==> src/rtl/legv8_pkg.sv <==
// Shared LegV8 control-path types.
// PC-select encodings, fetch FSM states, instruction width.
package legv8_pkg;

  localparam int INSTR_WIDTH = 32;

  typedef enum logic [1:0] {
    PS_HOLD   = 2'b00,
    PS_INC    = 2'b01,
    PS_REG    = 2'b10,
    PS_BRANCH = 2'b11
  } ps_e;

  typedef enum logic {
    FETCH = 1'b0,
    EXEC  = 1'b1
  } fetch_st_e;

endpackage

==> src/rtl/instr_fetch_unit_if.sv <==
// Instruction-memory read channel.
// req/addr held until ready samples high.
interface instr_fetch_unit_if
  import legv8_pkg::*;
#(
  parameter int PC_WIDTH = 64
);
  logic                   req;
  logic [PC_WIDTH-1:0]    addr;
  logic [INSTR_WIDTH-1:0] rdata;
  logic                   ready;

  modport master (
    output req,
    output addr,
    input  rdata,
    input  ready
  );

  modport slave (
    input  req,
    input  addr,
    output rdata,
    output ready
  );
endinterface

==> src/rtl/pc_next_calc.sv <==
// Next-PC mux: hold, +4, register target, word branch.
// All adds wrap modulo 2^PC_WIDTH.
module pc_next_calc
  import legv8_pkg::*;
#(
  parameter int PC_WIDTH = 64
) (
  input  logic [1:0]          ps,
  input  logic [PC_WIDTH-1:0] k,
  input  logic [PC_WIDTH-1:0] reg_in,
  input  logic [PC_WIDTH-1:0] pc,
  output logic [PC_WIDTH-1:0] pc_next,
  output logic [PC_WIDTH-1:0] pc_next4
);

  localparam logic [PC_WIDTH-1:0] FOUR  = PC_WIDTH'(4);
  localparam logic [PC_WIDTH-1:0] ALIGN = ~PC_WIDTH'(3);

  always_comb begin
    pc_next = pc;
    unique case (ps_e'(ps))
      PS_HOLD:   pc_next = pc;
      PS_INC:    pc_next = pc + FOUR;
      PS_REG:    pc_next = reg_in & ALIGN;
      PS_BRANCH: pc_next = pc + (k << 2);
      default:   pc_next = pc;
    endcase
  end

  assign pc_next4 = pc_next + FOUR;

endmodule

==> src/rtl/instr_fetch_unit.sv <==
// LegV8 fetch stage: PC, instruction register, FETCH/EXEC FSM.
// Multi-cycle instructions stay in EXEC while state_next is set.
module instr_fetch_unit
  import legv8_pkg::*;
#(
  parameter int                  PC_WIDTH = 64,
  parameter logic [PC_WIDTH-1:0] RESET_PC = '0
) (
  input  logic                   clock,
  input  logic                   reset,
  input  logic [1:0]             PS,
  input  logic [PC_WIDTH-1:0]    k,
  input  logic [PC_WIDTH-1:0]    reg_in,
  input  logic                   state_next,
  instr_fetch_unit_if.master     imem,
  output logic [INSTR_WIDTH-1:0] instr,
  output logic                   instr_valid,
  output logic                   state,
  output logic [PC_WIDTH-1:0]    PC,
  output logic [PC_WIDTH-1:0]    PC4
);

  fetch_st_e              fsm_q, fsm_d;
  logic [PC_WIDTH-1:0]    pc_q, pc_d;
  logic [PC_WIDTH-1:0]    pc4_q, pc4_d;
  logic [INSTR_WIDTH-1:0] instr_q, instr_d;
  logic                   state_q, state_d;
  logic [PC_WIDTH-1:0]    pc_next;
  logic [PC_WIDTH-1:0]    pc_next4;

  pc_next_calc #(
    .PC_WIDTH (PC_WIDTH)
  ) u_pc_next (
    .ps       (PS),
    .k        (k),
    .reg_in   (reg_in),
    .pc       (pc_q),
    .pc_next  (pc_next),
    .pc_next4 (pc_next4)
  );

  always_ff @(posedge clock) begin
    if (reset) begin
      fsm_q   <= FETCH;
      pc_q    <= RESET_PC;
      pc4_q   <= RESET_PC + PC_WIDTH'(4);
      instr_q <= '0;
      state_q <= 1'b0;
    end else begin
      fsm_q   <= fsm_d;
      pc_q    <= pc_d;
      pc4_q   <= pc4_d;
      instr_q <= instr_d;
      state_q <= state_d;
    end
  end

  always_comb begin
    fsm_d   = fsm_q;
    pc_d    = pc_q;
    pc4_d   = pc4_q;
    instr_d = instr_q;
    state_d = state_q;
    unique case (fsm_q)
      FETCH: begin
        if (imem.ready) begin
          instr_d = imem.rdata;
          state_d = 1'b0;
          fsm_d   = EXEC;
        end
      end
      EXEC: begin
        pc_d  = pc_next;
        pc4_d = pc_next4;
        if (state_next) begin
          state_d = 1'b1;
        end else begin
          state_d = 1'b0;
          fsm_d   = FETCH;
        end
      end
      default: fsm_d = FETCH;
    endcase
  end

  // Reset gating keeps req/valid low before the first reset edge.
  assign imem.req    = (fsm_q == FETCH) & ~reset;
  assign imem.addr   = pc_q;
  assign instr_valid = (fsm_q == EXEC) & ~reset;
  assign instr       = instr_q;
  assign state       = state_q;
  assign PC          = pc_q;
  assign PC4         = pc4_q;

endmodule
==> src/flat_wrapper.sv <==
// flat-port wrapper written by rule: the top's interface ports become plain ports
module instr_fetch_unit_flat import legv8_pkg::*;
#(
  parameter int                  PC_WIDTH = 64,
  parameter logic [PC_WIDTH-1:0] RESET_PC = '0
)
  (clock, reset, PS, k, reg_in, state_next, instr, instr_valid, state, PC, PC4, imem_req, imem_addr, imem_rdata, imem_ready);
  instr_fetch_unit_if #(.PC_WIDTH(PC_WIDTH)) imem_i ();
  input  logic clock;
  input  logic reset;
  input  logic [1:0] PS;
  input  logic [PC_WIDTH-1:0] k;
  input  logic [PC_WIDTH-1:0] reg_in;
  input  logic state_next;
  output logic [INSTR_WIDTH-1:0] instr;
  output logic instr_valid;
  output logic state;
  output logic [PC_WIDTH-1:0] PC;
  output logic [PC_WIDTH-1:0] PC4;
  output wire logic [$bits(imem_i.req)-1:0] imem_req;
  output wire logic [$bits(imem_i.addr)-1:0] imem_addr;
  input wire logic [$bits(imem_i.rdata)-1:0] imem_rdata;
  input wire logic [$bits(imem_i.ready)-1:0] imem_ready;
  assign imem_req = imem_i.req;
  assign imem_addr = imem_i.addr;
  assign imem_i.rdata = imem_rdata;
  assign imem_i.ready = imem_ready;
  instr_fetch_unit #(.PC_WIDTH(PC_WIDTH), .RESET_PC(RESET_PC)) u_core (.clock(clock), .reset(reset), .PS(PS), .k(k), .reg_in(reg_in), .state_next(state_next), .imem(imem_i), .instr(instr), .instr_valid(instr_valid), .state(state), .PC(PC), .PC4(PC4));
endmodule
==> config.mk <==
export PLATFORM = ihp-sg13g2
export DESIGN_NAME = instr_fetch_unit_flat
export DESIGN_NICKNAME = d
export VERILOG_FILES = /design/src/rtl/legv8_pkg.sv /design/src/rtl/instr_fetch_unit_if.sv /design/src/rtl/pc_next_calc.sv /design/src/rtl/instr_fetch_unit.sv /design/src/flat_wrapper.sv
export SDC_FILE = /design/constraint.sdc
export NUM_CORES = 1
export LEC_CHECK = 0
export BUFFER_PORTS_ARGS = -buffer_cell sg13g2_buf_4
export CORE_ASPECT_RATIO = 0.6
export CORE_UTILIZATION = 45
export CTS_BUF_LIST = sg13g2_buf_16
export CTS_CLUSTER_DIAMETER = 40
export DETAILED_ROUTE_END_ITERATION = 12
export HOLD_SLACK_MARGIN = 0.05
export PLACE_DENSITY_LB_ADDON = 0.08
export SYNTH_ARGS = -nofsm -noshare
export SYNTH_HDL_FRONTEND = slang
export SYNTH_SLANG_ARGS = --single-unit
==> constraint.sdc <==
create_clock -name clock -period 4.6 [get_ports clock]
set_input_delay 0.46 -clock clock [delete_from_list [all_inputs] [get_ports clock]]
set_output_delay 0.46 -clock clock [all_outputs]
set_load 0.01 [all_outputs]
# After elaboration in Yosys (flattened, before gate mapping)
# Cells that the tools add are included.
# classes
n_addsub,3
eq_ne,4
n_mux,6
bitwise,4
n_reduce_logical,2
# op_table
cell,n
one-hot mux 64 bit (4 select lines),1
adder 64 x 3 -> 64 bit (second input constant),2
adder 64 bit,1
== test 2 bit (second input constant),2
one-hot mux 1 bit (2 select lines),2
two-way mux 1 bit,3
bitwise AND 1 bit,2
== test 2 x 1 -> 1 bit (second input constant),1
zero test 2 bit,1
!= test 2 bit (second input constant),1
inverter 1 bit,2
AND reduction 2 bit,1
# word_totals
ff_bits,162
in_bits,166
out_inout_bits,227

# Logic depth before layout (Yosys ltp)
# Gate-level depths: netlist (run 1).
# depth
depth_word,3
depth_mapped,31
depth_no_buf,20

# Cells and area by module
# From an unflattened synthesis (run 1), not the netlist that was laid out.
# hier_totals
hier_cells,3020
area_unflattened_um2,35883.9
# modules_own_cells
mod,instances,cells_per_inst,area_each_um2,seq_area_each_um2
pc_next_calc,1,2249,22172.5,0.0
instr_fetch_unit,1,771,13711.4,7936.2

# Worst setup path before layout (run 1)
# No wires, ideal clock.
# synth_timing
path_kind,input -> register
startpoint,input port PS[1]
endpoint,"register u_core.pc4_q[63], in the netlist u_core.PC4[63]"
setup_time_ns,0.127
arrival_ns,3.868
path_slack_ns,0.605
stages,29
path_cell_list,buf_8 -> buf_16 -> nand3_1 -> xnor2_1 -> and3_2 -> a221oi_1 -> buf_2 -> and4_1 -> a221oi_1 -> buf_4 -> a21o_1 -> buf_8 -> a221oi_1 -> buf_4 -> a21o_2 -> buf_8 -> xnor2_1 -> a21oi_2 -> a221oi_1 -> nand4_1 -> buf_4 -> nor4_2 -> nand4_1 -> buf_4 -> nor4_2 -> and4_2 -> nand2_2 -> xnor2_1 -> o21ai_1
# synth_via
elab_chain_len,3
elab_cells_between_ends,6
cone_classes,add/sub (1); eq/ne (3); mux (1); reduce/logical (1)
# synth_rtl
item,line_no,text
start: declaration,flat_wrapper.sv:11,input logic [1:0] PS;
== test 2 bit (tied with other cells),pc_next_calc.sv:21,unique case (ps_e'(ps))
one-hot mux 64 bit (4 select lines) *,pc_next_calc.sv:21,
adder 64 x 3 -> 64 bit *,pc_next_calc.sv:30,assign pc_next4 = pc_next + FOUR;
end signal: assignment,instr_fetch_unit.sv:46,pc4_q <= RESET_PC + PC_WIDTH'(4);
end signal: assignment,instr_fetch_unit.sv:52,pc4_q <= pc4_d;
end: declaration,instr_fetch_unit.sv:25,"logic [PC_WIDTH-1:0] pc4_q, pc4_d;"
# Every way passes the cells marked *; elsewhere a longest branch is shown, timed or not.
# A chain may end at the register's enable or synchronous reset.

# Final worst setup path (run 1)
# layout_timing
startpoint,input port PS[0]
endpoint,"register u_core.pc4_q[63], in the netlist u_core.PC4[63]"
# Same word-level chain as after synthesis.

==> results list, run 1 <==
- Cells with a size suffix above 1 make up between 10 and 15% of the layout.
* Count of port buffers added during placement: approximately 390
- The worst setup path is captured at a flop.
- The cell that appears most often on the critical path is sg13g2_buf_2.
* Post-route Metal2 wirelength: 47600 um
- Overall die width: 387 um
- Post-Layout Inst Area: about 42000 um2
- After detailed routing, the average wire length per cell comes to between 20 and 30 um.
- Number of global-route vias before repair: between 20000 and 25000
- Clk sinks: 160
- Antenna violations before repair: 0
- Final RePlAce weighted congestion: approximately 0.56
* HP Class: reg -> reg
* Area inside the core boundary: between 70000 and 80000 um2
* Number of buffers added by the clock tree synthesis step: between 40 and 50
- Portion of the post-synthesis area used by sequential elements: 23.4%
- By count the netlist is led by sg13g2_nand2_1, sg13g2_buf_1, sg13g2_nor2_1.
- The initialized floorplan defines 55 standard-cell rows.
- Syn-to-layout area delta: 26.4%
- Yosys cell types: 41
- Synthesized-area fraction occupied by xor and xnor cells: about 4.6%
- Final setup violation count: 0
- Area post-placement: 40000 um2
- The final-report max-slew violation count was 0.
* Most used flip-flop cell after synthesis: sg13g2_dfrbpq_1
* Achievable Freq: between 0.2 and 0.25 GHz
- LEAKAGE: roughly 2200 nW
- Area share of and/or/nand/nor cells after synthesis: approximately 34%
* Flip-flop and latch count after synthesis: between 150 and 200
- Starting utilization of the core area: a little under half
- The worst setup path is launched from an input pin.
- Vias per cell: 6.25
- Source-to-sink clock delay at the later pin of the worst-skew pair: about 0.3 ns
* TritonRoute pass-1 iters: 5
* WP data arrival: 4.53 ns
* Wire length on Metal4: between 4000 and 5000 um
- After detailed routing, the total wire length is around 100000 um.
- Overall die height: 246 um
- Final hold viol count: 0
- The routed layout has 22100 vias.
* CTS tree: done
- Averaged over all synthesized cells, the footprint is 11.5 um2.
* Slowest Stage Delay on Critical Path: around 0.24 ns
* Post-layout power: ~5.1 mW
* Slew headroom: a little over four fifths
- Number of violations of the max-capacitance limit: 0
* Cell type with the largest total area after synthesis: sg13g2_dfrbpq_1
* Max Root-Sink Buffers: 3
- Violations in the final reports: fanout limit
* Main combinational cell family by area after synthesis: simple AND/OR/NAND/NOR gates
- Half-perimeter wire length after detailed placement: roughly 88000 um
- Total track usage: 13.9%
- Clock-pin slew of the registers on the worst-case setup and hold paths: ~0.020 ns
* Number of remaining DRC errors: 0
- In this run the remaining antenna-violating nets after routing total 0.
- Post-Syn Area: 33500 um2
- The synthesized design devotes to its leading area cell type between 20% and 30% of total area.
- Along the worst path, the maximum fanout reaches 8.
* Status: complete, but fails checks
- H-tree level count: 5
* Worst setup slack after placement: -0.216 ns
* Maximum ir drop on the vdd rail: 5530 uV
- 0 antenna diodes ended up in the layout.
* Post-synthesis cell count: just under 3000
- Measured against the total synthesized area, the mux share comes to a little over 3%.
* Time the final worst path needs with I/O delays and setup: roughly 4.4 ns
* Layout Nets: 3696
* Final critical-path share of the clock period: 94.9%
- In the post-synthesis netlist, the cell with the most instances is sg13g2_nand2_1.
- CTS root buf: sg13g2_buf_16
* Total of hold buffers inserted after clock tree synthesis: 0
- Slew at the pin closest to its max-slew limit: approximately 0.39 ns
* Number of DRC markers after the initial detailed-route iteration: about 1500
- The synthesized netlist devotes between 20 and 25% of its cell area to compound gates.
- Well Taps: 0
- In this run the count of I/O pins placed on the die edge is slightly below 400.
- Top cells by area in the synthesized netlist: sg13g2_dfrbpq_1, sg13g2_nand2_1, sg13g2_buf_1
- Pin count of the biggest net entering global routing: 17
- Total power divided by cell area: about 120 nW/um2
- Largest clock skew in the final design: roughly 0.0099 ns
- Critical path start-end classification: in -> reg
* Number of synthesis warnings: 1
- Pins over their fanout limit: 1
- Sum of overflow across all layers after global routing: 0
- Data required time at the worst endpoint: between 4 and 5 ns
- Setup slack on the critical path of the routed design comes to about 0.23 ns.
- For this design, the slowest cell found on the critical path is sg13g2_and4_2.
- Area of the die: about 95000 um2
* First-pass GRT wire length: ~160000 um
- Metal3 WL post-DR: 51700 um
through the flow:
step                      setup TNS, ns  hold slack, ns  cells  util, %
final                                 0           0.287   3528     57.9
after global routing            -0.0709           0.266   3528     57.9
after CTS                             0           0.254   3520     57.7
after detailed placement         -0.556           0.282   3471     54.7
after global placement           -0.155           0.279   3471     54.7
after floorplan                       0           0.287   3076        -
state kept, by name (all words and copies together), names as in the netlist:
name / count
u_core.PC4: 64
u_core.PC: 62
u_core.instr: 32
u_core.fsm_q: 1
u_core.state: 1
cells by family after synthesis:
logic type / after synthesis
and+or+nand+nor: 1328
AOI/OAI and AO/OA: 715
buffers and inverters: 549
DFF: 160
xor gates and xnor gates: 107
muxes: 57
other: 1
critical path, delay by kind of cell:
family	cells	cell delay, ns
AOI/OAI and AO/OA	4	0.40
xor gates and xnor gates	1	0.11
muxes	2	0.24
and+or+nand+nor	12	2.02
buffers and inverters	10	1.27
final cells by class:
cell class / count / area, um2
repair buffers: 845 / 9200
inverters: 107 / 584
multi-input cells: 2207 / 21300
fillers: 4302 / 30800
tie cells: 160 / 1160
clock buffers: 49 / 2220
flip-flops and latches: 160 / 7840
metal layers:
metal   vias up  global-route usage (%)  part of all wire, %
Metal4       22                   0.293                  4.4
Metal2    10200                    30.0                   46
Metal1    11000                       -                    -
Metal5        -                   0.101                 0.33
Metal3      838                    25.4                   50
final timing paths:
check / from / endpoint / slack, ns / depth (start not counted)
min reg2reg: u_core.PC4[27]$_SDFFE_PP0P_ / u_core.PC4[27]$_SDFFE_PP0P_ / 0.29 / 2
max: PS[0] / u_core.PC4[63]$_SDFFE_PP0P_ / 0.23 / 29
min: u_core.PC4[27]$_SDFFE_PP0P_ / u_core.PC4[27]$_SDFFE_PP0P_ / 0.29 / 2
max reg2reg: u_core.PC[10]$_SDFFE_PP0P_ / u_core.PC4[63]$_SDFFE_PP0P_ / 0.30 / 27
power by group:
part           internal (mW)  switching, mW
clock                   1.54          0.622
sequential              1.97         0.0466
combinational          0.391          0.525
layout by cell type (no fill, tap or decap), drive strengths merged:
cell type  synthesis  final
a21o              67     67
o21ai            260    260
nor3              83     83
a21oi            227    227
xor2              44     44
and2              80     80
or3               19     19
nor4              17     17
or2               52     52
and4              17     17
and3              30     30
or4               10     10
nor2             318    318
nand2b            39     39
nand3b            19     19
nor2b            110    110
buf              442    894
a22oi            104    104
tiehi              1    160
nand4             53     53
nand3            128    128
inv              107    107
nand2            353    353
mux2              57     57
dfrbpq           160    160
xnor2             63     63
a221oi            57     57
repair_timing:
action,in CTS,in global routing
gates resized for setup,0,5
setup endpoints to repair,0,5
setup buffers,0,8
No activity file was read; power rests on OpenSTA's default activity.
==> run 2: changes to the inputs <==
CAP_MARGIN = 5   (was default)
CORE_MARGIN = 20   (was default)
RECOVER_POWER = 50   (was default)
==> run 2 against run 1 <==
  * The flow still finishes with violations (fanout limit)
  * Global-route usage is 0.42 points lower
  * Critical path depth stayed put
  * Register-to-register slack hardly changed
  * Combinational power is 3.4% lower
  * Wire length is 1.0% higher
  * First-iteration DRC count is 4.4% lower
  * Cell area is 1.7% lower
  * Maximum frequency is 0.84% lower
  * Largest cell class unchanged
  * Largest power group unchanged
==> results list, run 2 (synthesis results as in run 1) <==
* Wire length on Metal4: 5150 um (+11%)
* Fill cells: 4272 (-0.70%)
- Sequential cell fraction of total power: 39.8% (+0.2 points)
- Metal3 WL post-DR: 50900 um (-1.6%)
* H-tree level count: 5 (unchanged)
- Unrepaired setup endpoints after global routing: no
- The number of max-cap violations is 0 (unchanged).
* LEAKAGE: 2190 nW (+1.2%)
- Worst-case register-to-register setup slack: 0.30 ns (about the same)
* Worst-path fanout max: 8 (unchanged)
- Net switching fraction of the power: 23.5% (+0.14 points)
- The wire length per cell after detailed routing was 30.0 um (+1.4%).
- Count of boundary I/O pins: 393 (unchanged)
- The data arrival time of the worst path came to 4.57 ns (+0.04 ns).
* Slew at the pin closest to its max-slew limit: 0.439 ns (+0.0538 ns)
- The count of endpoints failing setup in the final report is 0 (unchanged).
- Time the final worst path needs with I/O delays and setup: 4.40 ns (+0.0371 ns)
* Slowest stage cell, crit path: sg13g2_a221oi_1
- STA classifies the critical path endpoint as a flop.
* Achievable Freq: 0.227 GHz (-0.84%)
* HP Class: reg -> reg
- N_diodes: 0 (unchanged)
* Data required time at the worst endpoint: 4.77 ns (about the same)
- Final number of max-transition violations: 0 (unchanged)
- Final critical-path share of the clock period: 95.7% (+0.81 points)
- CP most frequent cell: sg13g2_buf_2
- The insertion delay to the later sink of the worst-skew pair came to 0.30 ns (about the same).
* Reg-to-Reg Start: u_core.PC[6]$_SDFFE_PP0P_
- Total power divided by cell area: 122 nW/um2 (+1.2%)
- The post-layout utilization of the core is 56.9% (-1.0 points).
- Layout Nets: 3682 (-0.38%)
- The total power after layout is 5.07 mW (-0.60%).
- The post-route DRC violation count came to 0 (unchanged).
- The estimated wirelength of the detail-placed design is 88100 um (+0.60%).
- Critical path start-end classification: in -> reg
* Post-Layout Inst Area: 41600 um2 (-1.7%)
- Slew headroom: 82.5% (-2.1 points)
* Total of hold buffers inserted after clock tree synthesis: 0 (unchanged)
- Fraction of layout cells with a size suffix above 1: 8.96% (-5.5 points)
- Internal cell power: 3.88 mW (-0.79%)
* Clock-pin slew of the registers on the worst-case setup and hold paths: 0.02 ns (about the same)
- The overall overflow remaining after global route was 0 (unchanged).
- The all-layer global routing usage came to 13.5% (-0.42 points).
- Pins over their fanout limit: 1 (unchanged)
- The number of standard-cell rows in the floorplan is 55 (unchanged).
* Starting utilization of the core area: 45.8% (unchanged)
- Worst hold slack: 0.282 ns (-0.00546 ns)
- Area inside the core boundary: 73100 um2 (unchanged)
* Critical register-to-register path endpoint: u_core.PC4[62]$_SDFFE_PP0P_
- The placed cell area came to 40000 um2 (-0.14%).
- Overall die height: 251 um (+2.0%)
* Overall die width: 392 um (+1.3%)
- The cell depth of the worst flop-to-flop path is 25 (-7.4%).
* Largest register FFs: 64 (unchanged)
- The post-detailed-routing wire length was 105000 um (+1.0%).
- Most common cell after layout, fill and taps aside: sg13g2_buf_1
* Capturing instance or port of the critical path: u_core.PC4[62]$_SDFFE_PP0P_
* Final hold viol count: 0 (unchanged)
- The via count of the first global-routing pass was 21900 (-0.14%).
* CTS tree: done
- Number of buffers added by the clock tree synthesis step: 49 (unchanged)
- The cell sitting at the root of the clock tree is a sg13g2_buf_16.
- Count of port buffers added during placement: 388 (unchanged)
* Final RePlAce weighted congestion: 0.562 (about the same)
- Well Taps: 0 (unchanged)
- The number of DRC markers after the initial detailed-route iteration was 1396 (-4.4%).
- First-pass GRT wire length: 156000 um (-0.61%)
* Antenna violation net count after detailed routing: 0 (unchanged)
- The clock net sink count was 160 (unchanged).
- The combinational share of power came to 17.5% (-0.5 points).
- The worst setup path is launched from an input pin.
- Max Root-Sink Buffers: 3 (unchanged)
- The largest net degree at the start of global routing came to 17 (unchanged).
- Antenna violations before repair: 0 (unchanged)
- The floorplan die area came to 98500 um2 (+3.3%).
- Post-route Metal2 wirelength: 48500 um (+1.9%)
- Syn-to-layout area delta: 24.2%
- The largest stage delay on the critical path was 0.29 ns (+0.05 ns).
- Violations in the final reports: fanout limit
- The via-per-instance ratio is 6.32 (+1.2%).
- Switching power: 1.19 mW (about the same)
* Commonest cells after routing, fill and taps aside: sg13g2_buf_1, sg13g2_nand2_1, sg13g2_nor2_1, sg13g2_o21ai_1, sg13g2_a21oi_1
- The post-route clock skew came to 0.0152 ns (+0.00532 ns).
- Sum of negative setup slack: 0 ns (unchanged)
* Clock network power share: 42.7% (+0.3 points)
* Maximum ir drop on the vdd rail: 4950 uV (-11%)
- TritonRoute pass-1 iters: 5 (unchanged)
- Detailed-route via count: 22200 (+0.77%)
- The flow ran to the end, but the final reports show violations.
* Critical Path Start: PS[1]
-- run 2: area by class of cell --
cell class | instances | area (um2) | share of cell area (%)
Clock buffer | 49 | 2220 | 5.34
Inverter | 107 | 586 | 1.41
Multi-Input combinational cell | 2207 | 21300 | 51.2
Sequential cell | 160 | 7840 | 18.8
Tie cell | 160 | 1160 | 2.79
Timing Repair Buffer | 831 | 8470 | 20.4
-- run 2: power by group through the flow --
stage          Clock (mW)  Combinational, mW  Sequential, mW
2_1_floorplan           0              0.538            2.02
3_3_place_gp            0              0.880            2.03
3_5_place_dp            0              0.900            2.04
4_1_cts              2.18              0.905            2.02
5_1_grt              2.25              0.970            2.03
6_report             2.17              0.886            2.02
-- run 2: how the worst min path moves through the flow --
stage	from	endpoint	slack (ns)	depth (start not counted)
after floorplan	u_core.PC4[63]$_SDFFE_PP0P_	u_core.PC4[63]$_SDFFE_PP0P_	0.29	2
after global placement	u_core.PC4[62]$_SDFFE_PP0P_	u_core.PC4[62]$_SDFFE_PP0P_	0.28	2
after detailed placement	u_core.PC4[61]$_SDFFE_PP0P_	u_core.PC4[61]$_SDFFE_PP0P_	0.28	2
after CTS	imem_rdata[4]	u_core.instr[4]$_SDFFE_PP0P_	0.23	3
after global routing	imem_rdata[2]	u_core.instr[2]$_SDFFE_PP0P_	0.25	3
final	u_core.PC4[17]$_SDFFE_PP0P_	u_core.PC4[17]$_SDFFE_PP0P_	0.28	2
-- run 2: per-stage QoR --
stage | instances | setup slack, ns
final | 3514 | 0.196
after global routing | 3514 | 0.00406
after CTS | 3509 | 0.287
after detailed placement | 3460 | -0.0720
after global placement | 3460 | -0.0477
after floorplan | 3076 | 0.605
-- run 2: worst max-delay path, delay by kind of cell --
family                 cells  cell delay [ns]
AND/OR/NAND/NOR           11             1.50
buffers and inverters     10             1.13
XOR/XNOR                   2             0.17
AO/OA/AOI/OAI              6             1.31
-- run 2: per-layer routing --
metal	track usage, %	share of wire [%]
Metal5	0.316	0.77
Metal3	23.8	48
Metal2	29.8	46
Metal4	0.514	4.9
-- run 2: timing repair --
| action | in CTS | in global routing |
|---|---|---|
| endpoints found under the setup margin | 0 | 2 |
| gates resized for setup | 0 | 4 |
| setup buffers | 0 | 5 |
==> run 3: changes to the inputs <==
clock period = 5 ns   (was 4.6 ns; I/O delays follow)
==> run 3 against run 2 <==
  * The run still ends with fanout limit unresolved
  * Worst setup slack improved by 0.092 ns
  * Critical path type unchanged
  * Via count fell by 1.8%
  * Combinational power fell by 9.8%
  * Register-to-register slack improved by 0.14 ns
==> results list, run 3 (synthesis results as in run 1) <==
* Area inside the core boundary: 73100 um2 (unchanged)
- Number of global-route vias before repair: 21500 (-2.0%)
- Metal3 WL post-DR: 51400 um (+1.0%)
- In this run the critical register-to-register path is launched from u_core.PC[16]$_SDFFE_PP0P_.
- Max Root-Sink Buffers: 3 (unchanged)
* Half-perimeter wire length after detailed placement: 87500 um (-0.74%)
- Post-Layout Inst Area: 40800 um2 (-2.0%)
- DR WL/cell: 30.5 um (+1.6%)
- Worst setup EP type: flop
* Area of the die: 98500 um2 (unchanged)
- Total area of multi-input combinational cells: 21300 um2 (about the same)
- Count of port buffers added during placement: 388 (unchanged)
* Std-Cell Rows: 55 (unchanged)
* CTS root buf: sg13g2_buf_16
- The flip-flop count of the largest register after layout came to 64 (unchanged).
* Sum of overflow across all layers after global routing: 0 (unchanged)
- The critical path goes through buf_4 > buf_1 > nand2_2 > buf_8 > buf_4 > buf_2 > buf_1 > o21ai_1 > and2_1 > nand4_1 > nand2b_1 > mux2_1 > a221oi_1 > nand2_1 > or3_1 > nor4_2 > nand4_1 > nor4_2 > nand4_1 > nor4_2 > and4_2 > nand2_2 > xnor2_1 > o21ai_1.
- The count of hold buffers inserted by post-cts repair is 0 (unchanged).
- Setup repair after global routing left no endpoint under its margin.
- Maximum ir drop on the vdd rail: 2810 uV (-43%)
- The first-pass detailed-route iteration total is 5 (unchanged).
- Critical Path Start Type: input pin
* Most common cell after layout, fill and taps aside: sg13g2_buf_1
- Clk sinks: 160 (unchanged)
* Critical path start-end classification: in -> reg
* N_diodes: 0 (unchanged)
- TritonCTS built the clock tree.
- Final RePlAce weighted congestion: 0.563 (about the same)
* Number of buffers added by the clock tree synthesis step: 49 (unchanged)
- The worst setup slack before clock tree synthesis is 0.109 ns (+0.181 ns).
- The largest net degree at the start of global routing is 17 (unchanged).
- The areal power density over the cells came to 114 nW/um2 (-6.5%).
- Total track usage: 13.3% (-0.12 points)
- The critical path starts at PS[0].
- The number of DRC markers after the initial detailed-route iteration came to 1373 (-1.6%).
* Count of boundary I/O pins: 393 (unchanged)
- Overall die height: 251 um (unchanged)
- The die outline width came to 392 um (unchanged).
- H-tree level count: 5 (unchanged)
* Wire length on Metal4: 4630 um (-10%)
* Pins over their fanout limit: 1 (unchanged)
- Final critical-path setup slack: 0.288 ns (+0.0920 ns)
* Source-to-sink clock delay at the later pin of the worst-skew pair: 0.30 ns (about the same)
* Number of buffers and inverters on the critical path: 6 (-4)
* Final hold viol count: 0 (unchanged)
* Worst-path fanout max: 8 (unchanged)
- WP data arrival: 4.88 ns (+0.31 ns)
- Starting utilization of the core area: 45.8% (unchanged)
- The largest stage delay on the critical path was 0.40 ns (+0.11 ns).
- Layout Nets: 3592 (-2.4%)
- Status: complete, but fails checks
- In this design, the largest share of critical-path delay is due to simple AND/OR/NAND/NOR gates.
- On the critical path, the stage with the largest delay is an instance of sg13g2_nand4_1.
- Slew at the pin closest to its max-slew limit: 0.472 ns (+0.0331 ns)
- For this run, the top clock speed supported by timing is ~0.21 GHz.
- Signal routing reaches up to Metal5.
- Data required time at the worst endpoint: 5.17 ns (+0.40 ns)
* Worst hold slack: 0.281 ns (-0.00116 ns)
- Clock-pin slew of the registers on the worst-case setup and hold paths: 0.02 ns (about the same)
- The total negative setup slack was 0 ns (unchanged).
- The final-layout fill cell count was 4364 (+2.2%).
- The worst hold path begins at u_core.PC4[17]$_SDFFE_PP0P_.
- The top cell types in the final layout, fill and taps aside, are sg13g2_buf_1, sg13g2_nand2_1, sg13g2_nor2_1, sg13g2_o21ai_1, sg13g2_a21oi_1.
- The total of cells resized after clock tree synthesis came to 0 (unchanged).
- The sum of routed wire segments on Metal2 came to 48000 um (-1.0%).
- The post-route clock skew came to 0.0111 ns (-0.00408 ns).
* Number of violations of the max-capacitance limit: 0 (unchanged)
- Number of setup buffers added after CTS: 0 (unchanged)
- The post-detailed-routing wire length is 104000 um (-1.0%).
- Well Taps: 0 (unchanged)
* First-pass GRT wire length: 154000 um (-1.2%)
- Slew headroom: 81.2% (-1.3 points)
- The worst path needs ~4.7 ns of the cycle, external delays included.
- The post-route DRC violation count was 0 (unchanged).
* Area post-placement: 39100 um2 (-2.0%)
* Antenna violations before repair: 0 (unchanged)
* Detailed-route via count: 21800 (-1.8%)
- The final reports fail on fanout limit.
- Final critical-path share of the clock period: about 94%
- The area growth from synthesis to layout is 21.7%.
* Storage cell area: 7840 um2 (unchanged)
* Fraction of layout cells with a size suffix above 1: 8.59% (-0.38 points)
* HP Class: reg -> reg
- Final design utilization: 55.7% (-1.1 points)
* Antenna violation net count after detailed routing: 0 (unchanged)
- The leakage power figure was 2220 nW (+1.4%).
- Final number of max-transition violations: 0 (unchanged)
- The count of endpoints failing setup in the final report is 0 (unchanged).
- The via-per-instance ratio came to 6.37 (+0.78%).
run 3: worst paths after layout:
| path | end | slack (ns) | cells past startpoint |
|---|---|---|---|
| worst max register to register | u_core.PC4[63]$_SDFFE_PP0P_ | 0.44 | 21 |
| worst max-delay path | u_core.PC4[63]$_SDFFE_PP0P_ | 0.29 | 24 |
| worst min register to register | u_core.PC4[17]$_SDFFE_PP0P_ | 0.28 | 2 |
| worst min-delay path | u_core.PC4[17]$_SDFFE_PP0P_ | 0.28 | 2 |
run 3: routing by layer:
metal,global-route usage (%),vias up
Metal1,-,10800
Metal2,29.2,10200
Metal3,24.2,863
Metal4,0.470,27
Metal5,0,-
run 3: final cells by class:
class | instances | area share, %
tie | 160 | 2.85
timing repair buffer | 741 | 18.8
sequential | 160 | 19.2
multi-input combinational | 2207 | 52.3
clock buffer | 49 | 5.45
inverter | 107 | 1.43
run 3: where the power goes:
| group | internal [mW] | total, mW | switching (mW) |
|---|---|---|---|
| Sequential | 1.82 | 1.86 | 0.0399 |
| Clock | 1.42 | 1.99 | 0.573 |
| Combinational | 0.320 | 0.799 | 0.478 |
run 3: worst reg2reg max path: cells and delay by family (launching register included):
kind / cells / stage delay, ns
AOI/OAI and AO/OA: 7 / 1.34
buffers and inverters: 2 / 0.42
and+or+nand+nor: 10 / 2.13
DFF: 1 / 0.24
xor gates and xnor gates: 2 / 0.30
run 3: metrics by stage:
| stage | std cells | total power, mW |
|---|---|---|
| after floorplan | 3076 | 2.36 |
| after global placement | 3375 | 2.67 |
| after detailed placement | 3375 | 2.68 |
| after CTS | 3424 | 4.68 |
| after global routing | 3424 | 4.79 |
| final | 3424 | 4.65 |
